## config.mk

```make
export PLATFORM = asap7
export DESIGN_NAME = dtlb_miss_handler
export DESIGN_NICKNAME = d
export VERILOG_FILES = /design/src/rtl/memory_pkg.sv /design/src/rtl/dtlb_miss_handler.sv
export SDC_FILE = /design/constraint.sdc
export NUM_CORES = 1
export LEC_CHECK = 0
export ABC_AREA = 1
export BUFFER_PORTS_ARGS = -buffer_cell BUFx2_ASAP7_75t_R
export CORE_ASPECT_RATIO = 1.4
export CORE_MARGIN = 2.5
export CORE_UTILIZATION = 40
export CORNER = TC
export DETAILED_ROUTE_END_ITERATION = 6
export PLACE_DENSITY = 0.69
export SYNTH_ARGS = -nofsm -noshare
export SYNTH_HDL_FRONTEND = slang
export SYNTH_SLANG_ARGS = --single-unit
```

## constraint.sdc

```tcl
# times in ps, capacitances in fF
create_clock -name clk_i -period 330 [get_ports clk_i]
set_input_delay 33 -clock clk_i [delete_from_list [all_inputs] [get_ports clk_i]]
set_output_delay 33 -clock clk_i [all_outputs]
set_load 2 [all_outputs]
```

## src/rtl/memory_pkg.sv

```systemverilog
// Shared memory-subsystem types: D-TLB <-> L2-TLB arbiter channels and the
// D-TLB miss handler state encoding.
package memory_pkg;

   localparam int unsigned VPN_W           = 27;
   localparam int unsigned PPN_W           = 44;
   localparam int unsigned DTLB_MISS_CNT_W = 16;

   typedef struct packed {
      logic             valid;
      logic [VPN_W-1:0] vpn;
   } dtlb_l2tlb_req_t;

   typedef struct packed {
      logic             valid;
      logic [VPN_W-1:0] vpn;
      logic [PPN_W-1:0] ppn;
      logic [1:0]       level;
      logic             d;
      logic             a;
      logic             g;
      logic             u;
      logic             x;
      logic             w;
      logic             r;
      logic             exception;
   } l2tlb_dtlb_ans_t;

   typedef enum logic [2:0] {
      MH_IDLE,
      MH_REQ,
      MH_WAIT,
      MH_REFILL,
      MH_DRAIN
   } dtlb_mh_state_e;

endpackage

```

## src/rtl/dtlb_miss_handler.sv

```systemverilog
// Single-entry D-TLB miss holder: one outstanding L2-TLB request, merges
// repeat misses to the in-flight VPN and discards translations on flush.
module dtlb_miss_handler
   import memory_pkg::*;
#(
   parameter int unsigned VPN_LEN = 27,
   parameter int unsigned CNT_W   = DTLB_MISS_CNT_W
) (
   input  logic               clk_i,
   input  logic               rst_ni,
   input  logic               flush_i,
   input  logic               miss_valid_i,
   input  logic [VPN_LEN-1:0] miss_vpn_i,
   output logic               miss_ready_o,
   output dtlb_l2tlb_req_t    dtlb_l2tlb_req_o,
   input  logic               l2tlb_dtlb_req_rdy_i,
   input  l2tlb_dtlb_ans_t    l2tlb_dtlb_ans_i,
   output logic               dtlb_l2tlb_ans_rdy_o,
   output logic               refill_valid_o,
   output l2tlb_dtlb_ans_t    refill_o,
   input  logic               refill_ready_i,
   output logic               busy_o,
   output logic [CNT_W-1:0]   miss_cnt_o
);

   dtlb_mh_state_e     state_q;
   logic               flushed_q;
   logic [VPN_LEN-1:0] vpn_q;
   l2tlb_dtlb_ans_t    ans_q;
   logic [CNT_W-1:0]   miss_cnt_q;
   logic               ans_hit;
   logic               vpn_hit;

   function automatic logic [CNT_W-1:0] sat_inc(input logic [CNT_W-1:0] v);
      return (&v) ? v : v + {{(CNT_W-1){1'b0}}, 1'b1};
   endfunction

   assign ans_hit = l2tlb_dtlb_ans_i.valid && (l2tlb_dtlb_ans_i.vpn == vpn_q);
   assign vpn_hit = (miss_vpn_i == vpn_q);

   // A request that saw a flush while stalled is still in flight, so no merge.
   always_comb begin
      miss_ready_o = 1'b0;
      case (state_q)
         MH_IDLE:                    miss_ready_o = !flush_i;
         MH_REQ, MH_WAIT, MH_REFILL: miss_ready_o = !flush_i && !flushed_q && vpn_hit;
         default:                    miss_ready_o = 1'b0;
      endcase
   end

   assign dtlb_l2tlb_req_o     = '{valid: (state_q == MH_REQ), vpn: vpn_q};
   assign dtlb_l2tlb_ans_rdy_o = (state_q == MH_WAIT) || (state_q == MH_DRAIN);
   assign refill_valid_o       = (state_q == MH_REFILL);
   assign busy_o               = (state_q != MH_IDLE);
   assign miss_cnt_o           = miss_cnt_q;

   always_comb begin
      refill_o       = ans_q;
      refill_o.valid = refill_valid_o;
   end

   always_ff @(posedge clk_i or negedge rst_ni) begin
      if (!rst_ni) begin
         state_q    <= MH_IDLE;
         flushed_q  <= 1'b0;
         vpn_q      <= '0;
         ans_q      <= '0;
         miss_cnt_q <= '0;
      end else begin
         case (state_q)
            MH_IDLE: begin
               if (miss_valid_i && !flush_i) begin
                  vpn_q      <= miss_vpn_i;
                  miss_cnt_q <= sat_inc(miss_cnt_q);
                  flushed_q  <= 1'b0;
                  state_q    <= MH_REQ;
               end
            end
            MH_REQ: begin
               // valid stays high until accepted; a flush only redirects the answer
               if (l2tlb_dtlb_req_rdy_i) begin
                  flushed_q <= 1'b0;
                  state_q   <= (flush_i || flushed_q) ? MH_DRAIN : MH_WAIT;
               end else if (flush_i) begin
                  flushed_q <= 1'b1;
               end
            end
            MH_WAIT: begin
               if (ans_hit) begin
                  if (flush_i) begin
                     state_q <= MH_IDLE;
                  end else begin
                     ans_q   <= l2tlb_dtlb_ans_i;
                     state_q <= MH_REFILL;
                  end
               end else if (flush_i) begin
                  state_q <= MH_DRAIN;
               end
            end
            MH_DRAIN: begin
               if (ans_hit) state_q <= MH_IDLE;
            end
            MH_REFILL: begin
               if (flush_i || refill_ready_i) state_q <= MH_IDLE;
            end
            default: state_q <= MH_IDLE;
         endcase
      end
   end

endmodule
```

After elaboration in Yosys (flattened, before gate mapping). Cells that the tools add are included.

Logic and storage cells: 63. Bits in registers: 128.

Reductions and logical operators: 19. Equal/unequal tests: 12. Add/sub/neg operators: 1. Mux-type cells: 14. Bitwise gates (word level): 2.

Operator list (number): equality test 27 bit (2); 2-to-1 mux 3 bit (7); adder 16 x 1 -> 16 bit (second input constant) (1); AND reduction 16 bit (1); case mux 3 bit (5 select lines) (1); AND reduction 3 bit (3); equality test 3 x 2 -> 1 bit (second input constant) (2); AND reduction 5 bit (1); logical AND 1 bit (4); != test 2 x 1 -> 1 bit (second input constant) (2); != test 2 bit (second input constant) (2); case mux 1 bit (2 select lines) (2); equality test 3 x 1 -> 1 bit (second input constant) (1); equality test 3 bit (second input constant) (1); logical NOT 3 bit (1); logical OR 1 bit (3); 2-to-1 mux 1 bit (3); != test 3 x 2 -> 1 bit (second input constant) (1); != test 3 bit (second input constant) (1); nonzero test 3 bit (1); OR reduction 3 bit (1); logical NOT 1 bit (2); 2-to-1 mux 2 bit (1); inverter 1 bit (2); other kinds (2) (2).

Logic depth before layout (Yosys ltp).
Depth after elaboration: 4. Mapped depth: 12.

Worst setup path after synthesis. OpenSTA, ideal clock, no wires.

Path type: reg-to-reg. Start point: reg vpn_q[18]. End point: reg ans_q (netlist bit refill_o[63]). Required time: 307.0 ps. Cell stages (with the launch flop): 11. Path slack: -1.9 ps. Arrival: 308.9 ps. Cells stage by stage: DFFASRHQNx1 -> XOR2x2 -> AND2x2 -> NAND2x1 -> NOR2x1 -> NAND2x1 -> NOR2x2 -> NAND2x2 -> BUFx12f -> NAND2x2 -> NAND2x2.

Word-level cells in the longest chain between the ends: 3.

Ends and longest elaborated chain: start: declaration (RTL line dtlb_miss_handler.sv:28) `logic [VPN_LEN-1:0] vpn_q;`; start signal: assignment (RTL line dtlb_miss_handler.sv:73) `vpn_q <= miss_vpn_i;`; equality test 27 bit (RTL line dtlb_miss_handler.sv:38) `assign ans_hit = l2tlb_dtlb_ans_i.valid && (l2tlb_dtlb_ans_i.vpn == vpn_q);`; logical AND 1 bit (RTL line dtlb_miss_handler.sv:38); AND reduction 3 bit (no source line); end signal: assignment (RTL line dtlb_miss_handler.sv:93) `ans_q <= l2tlb_dtlb_ans_i;`; end: declaration (RTL line dtlb_miss_handler.sv:29) `l2tlb_dtlb_ans_t ans_q;`.

No other way between the ends. A chain may end at the register's enable or synchronous reset.

Worst setup path after layout.
Start point: reg vpn_q[16]. End point: out miss_ready_o.

Word-level cells in the longest chain between the ends: 3.

Ends and longest elaborated chain: equality test 27 bit (RTL line dtlb_miss_handler.sv:39) `assign vpn_hit = (miss_vpn_i == vpn_q);`; logical AND 1 bit (RTL line dtlb_miss_handler.sv:46) `MH_REQ, MH_WAIT, MH_REFILL: miss_ready_o = !flush_i && !flushed_q && vpn_hit;`; case mux 1 bit (2 select lines) (RTL line dtlb_miss_handler.sv:44) `case (state_q)`; end: declaration (RTL line dtlb_miss_handler.sv:14) `output logic miss_ready_o,`.

No other way between the ends.

==> impl_metrics.json <==
{
  "status": "finished, violations left",
  "violations": "setup timing",
  "clk_latency_ps": 86,
  "setup_slack_ps": -17.4,
  "final.period_utilization_pct": 105,
  "grt_pass1_vias": 10100,
  "yosysTopAreaCellShare_pct": 36.8,
  "finalSetupViolCount": 48,
  "crit_type": "reg -> out",
  "worstSetupStartpoint": "vpn_q[16]$_DFFE_PN0P_",
  "layout_min_cycle_time_ps": 347,
  "overflow": 0,
  "dp_hpwl_um": 2850,
  "synth.distinct_cells": 36,
  "insertedDiodeCount": 0,
  "clkTransAtPathRegs_ps": 16,
  "fp.dieH_um": 26.5,
  "crit_path_start_kind": "flip-flop",
  "rsz0062_at_grt": "yes",
  "numPortBuffers": 244,
  "critical_path_arrival_ps": 314,
  "post-route-drc-count": 0,
  "dr.pass1.iters": 4,
  "end_kind": "primary output",
  "rr_startpoint": "vpn_q[22]$_DFFE_PN0P_",
  "yosys.area.top_type": "DFFASRHQNx1",
  "reg2reg_to": "refill_o[17]$_DFFE_PN0P_",
  "drv_cap": 0,
  "gp_congestion": 0.599,
  "post-place-cells": 1453,
  "boundaryPins": 245,
  "seq_area_frac_synth_pct": 36.8,
  "worst_pin_slew_ps": 148,
  "vias": 10400,
  "die_area_sq_um": 539,
  "ir_drop_mv": 3.85,
  "htreeDepth": 4,
  "yosys_warnings": 1,
  "worstPathMaxFanout": 2,
  "core_sq_um": 322,
  "fp-row-count": 78,
  "cp_slowest_cell": "DFFASRHQNx1",
  "clock-root-buffer": "BUFx4",
  "synthArstFlopShare_pct": 100,
  "cpPeakStageDelay_ps": 62,
  "crit_required_ps": 297,
  "final_max_slew_viol_count": 0,
  "cts_tree": "built",
  "finalPower_mw": 2.08,
  "grt_max_degree": 55,
  "hold_viol": 0,
  "synth_common_cells": "163 x NAND2x2, 145 x INVx1, 128 x DFFASRHQNx1",
  "holdPathStages": 4,
  "syn_to_final_growth_pct": 50.2,
  "synth-seq-cells": 128,
  "layout-drive-gt1-share_pct": 56.1,
  "syn_inst": 901,
  "fin_skew_ps": 5.71,
  "crit_path_cell_trace": "BUFx3 -> XNOR2x2 -> NOR2x1 -> AND3x1 -> NAND2x1 -> OR3x1 -> OAI21x1 -> BUFx3",
  "chipWidth_um": 20.3,
  "drt-total-wl_um": 3940,
  "synth_area_sq_um": 132,
  "avgRoutedWirePerCell_um": 2.22,
  "cpMostUsedCell": "BUFx3",
  "nets": 1725,
  "ff2ff_setup_slack_ps": -13,
  "hp-class": "in -> reg",
  "grt_usage_pct": 8.27,
  "p_per_area_mw_per_mm2": 10500,
  "clk_path_buf_depth": 2,
  "drt_iter0_drc": 190,
  "hp-start": "miss_vpn_i[24]",
  "hold_end": "vpn_q[24]$_DFFE_PN0P_",
  "power.leakage_nw": 180,
  "avgSynthCellArea_sq_um": 0.146,
  "yosysMostFrequentCell": "NAND2x2",
  "finalNonFillerCells": 1779,
  "synth_area_leaders": "DFFASRHQNx1 37%, NAND2x2 18%, NAND3x1 10%",
  "rr_worst_depth": 12,
  "ant_nets": 0,
  "relSlewSlack_pct": 53.8,
  "numCtsBuffers": 17,
  "grt_pass1_wl_um": 5590,
  "fmax_mhz": 2880,
  "via_per_inst": 5.87,
  "synthFlopType": "DFFASRHQNx1",
  "start_util_pct": 41.0,
  "cts_sinks": 128
}
==> logic make-up after synthesis <==
group	synth area share, %
and+or+nand+nor	41.6
AOI/OAI and AO/OA	8.14
buffers and inverters	9.68
DFF	36.8
other	0.0332
xor gates and xnor gates	3.78
==> registers in the layout, summed over array words and instances, names as in the netlist <==
signal and count:
flushed_q 1, miss_cnt_o 16, vpn_q 27, state_q 3, refill_o 81
==> report_power, final <==
part           internal (mW)  total [mW]  switching [mW]
combinational          0.558        1.14           0.583
clock                  0.270       0.476           0.206
sequential             0.412       0.460          0.0475
total                   1.24        2.08           0.837
==> worst max path at each step <==
stage | slack, ps | cells past startpoint | end
after global routing | -34 | 8 | miss_ready_o
after floorplan | 0.2 | 10 | refill_o[63]$_DFFE_PN0P_
after CTS | -21 | 6 | miss_ready_o
after global placement | 9 | 12 | refill_o[14]$_DFFE_PN0P_
final | -17 | 8 | miss_ready_o
after detailed placement | 6 | 11 | refill_o[43]$_DFFE_PN0P_
==> what timing repair did <==
action	4_1_cts	5_1_grt
hold buffers	226	11
hold endpoints to repair	173	11
pin swaps	1	16
gates resized for setup	7	99
cloned	0	15
setup buffers	34	9
endpoints found under the setup margin	1	85
==> critical path, delay by kind of cell, from the launching register on <==
kind	cells	cell delay (ps)
AND/OR/NAND/NOR	4	73
flip-flops	1	62
buffers and inverters	2	44
XOR/XNOR	1	35
AO/OA/AOI/OAI	1	13
==> through the flow <==
stage | worst slack, ps | setup TNS [ps] | utilization [%] | cell area [sq um] | hold slack (ps)
floorplan | 0.165 | 0 | - | 137 | 11.8
global placement | 8.90 | 0 | 50.4 | 162 | 56.4
detailed placement | 6.23 | 0 | 50.4 | 162 | 56.5
CTS | -21.0 | -22.0 | 58.1 | 187 | 0.0259
global route | -33.9 | -1149 | 61.6 | 198 | -0.589
finish | -17.4 | -369 | 61.6 | 198 | 4.40
==> final cells by class <==
| type | instances | area, sq um |
|---|---|---|
| multi-input cells | 567 | 74.3 |
| flip-flops and latches | 128 | 48.5 |
| well taps | 156 | 4.55 |
| inverters | 153 | 6.91 |
| repair buffers | 615 | 53.2 |
| fillers | 1444 | 124 |
| clock buffers | 21 | 4.10 |
| clock inverters | 11 | 0.962 |
| tie cells | 128 | 5.60 |
==> routing by layer <==
| layer | GRT usage, % | vias up | routed length, um |
|---|---|---|---|
| M1 | - | 4008 | - |
| M2 | 16.5 | 5642 | 1290 |
| M3 | 16.9 | 664 | 1980 |
| M4 | 4.21 | 131 | 492 |
| M5 | 2.77 | 0 | 177 |
| M6 | 0 | 0 | 0 |
| M7 | 0 | - | 0 |
==> layout by cell type (no fill, tap or decap), types with 3 or more instances in the layout <==
cell type,instances
BUFx2,479
NAND2x2,165
INVx1,143
DFFASRHQNx1,128
TIEHIx1,128
NOR2x1,92
BUFx3,89
NAND3x1,54
NAND2x1,50
AO21x1,34
NAND3x2,29
BUFx12f,23
AND2x2,21
OAI21x1,20
XOR2x2,19
BUFx10,17
BUFx6f,17
AOI21x1,14
XNOR2x2,11
OAI22x1,11
AND3x1,10
INVx2,7
AO22x1,7
INVx4,5
INVx3,5
OR3x1,5
OR4x1,4
AND4x1,4
NOR2x2,4
INVx5,4
BUFx16f,4
NOR3x1,3
AOI22x1,3
OA21x2,3
BUFx8,3
(Power assumes the default switching activity.)
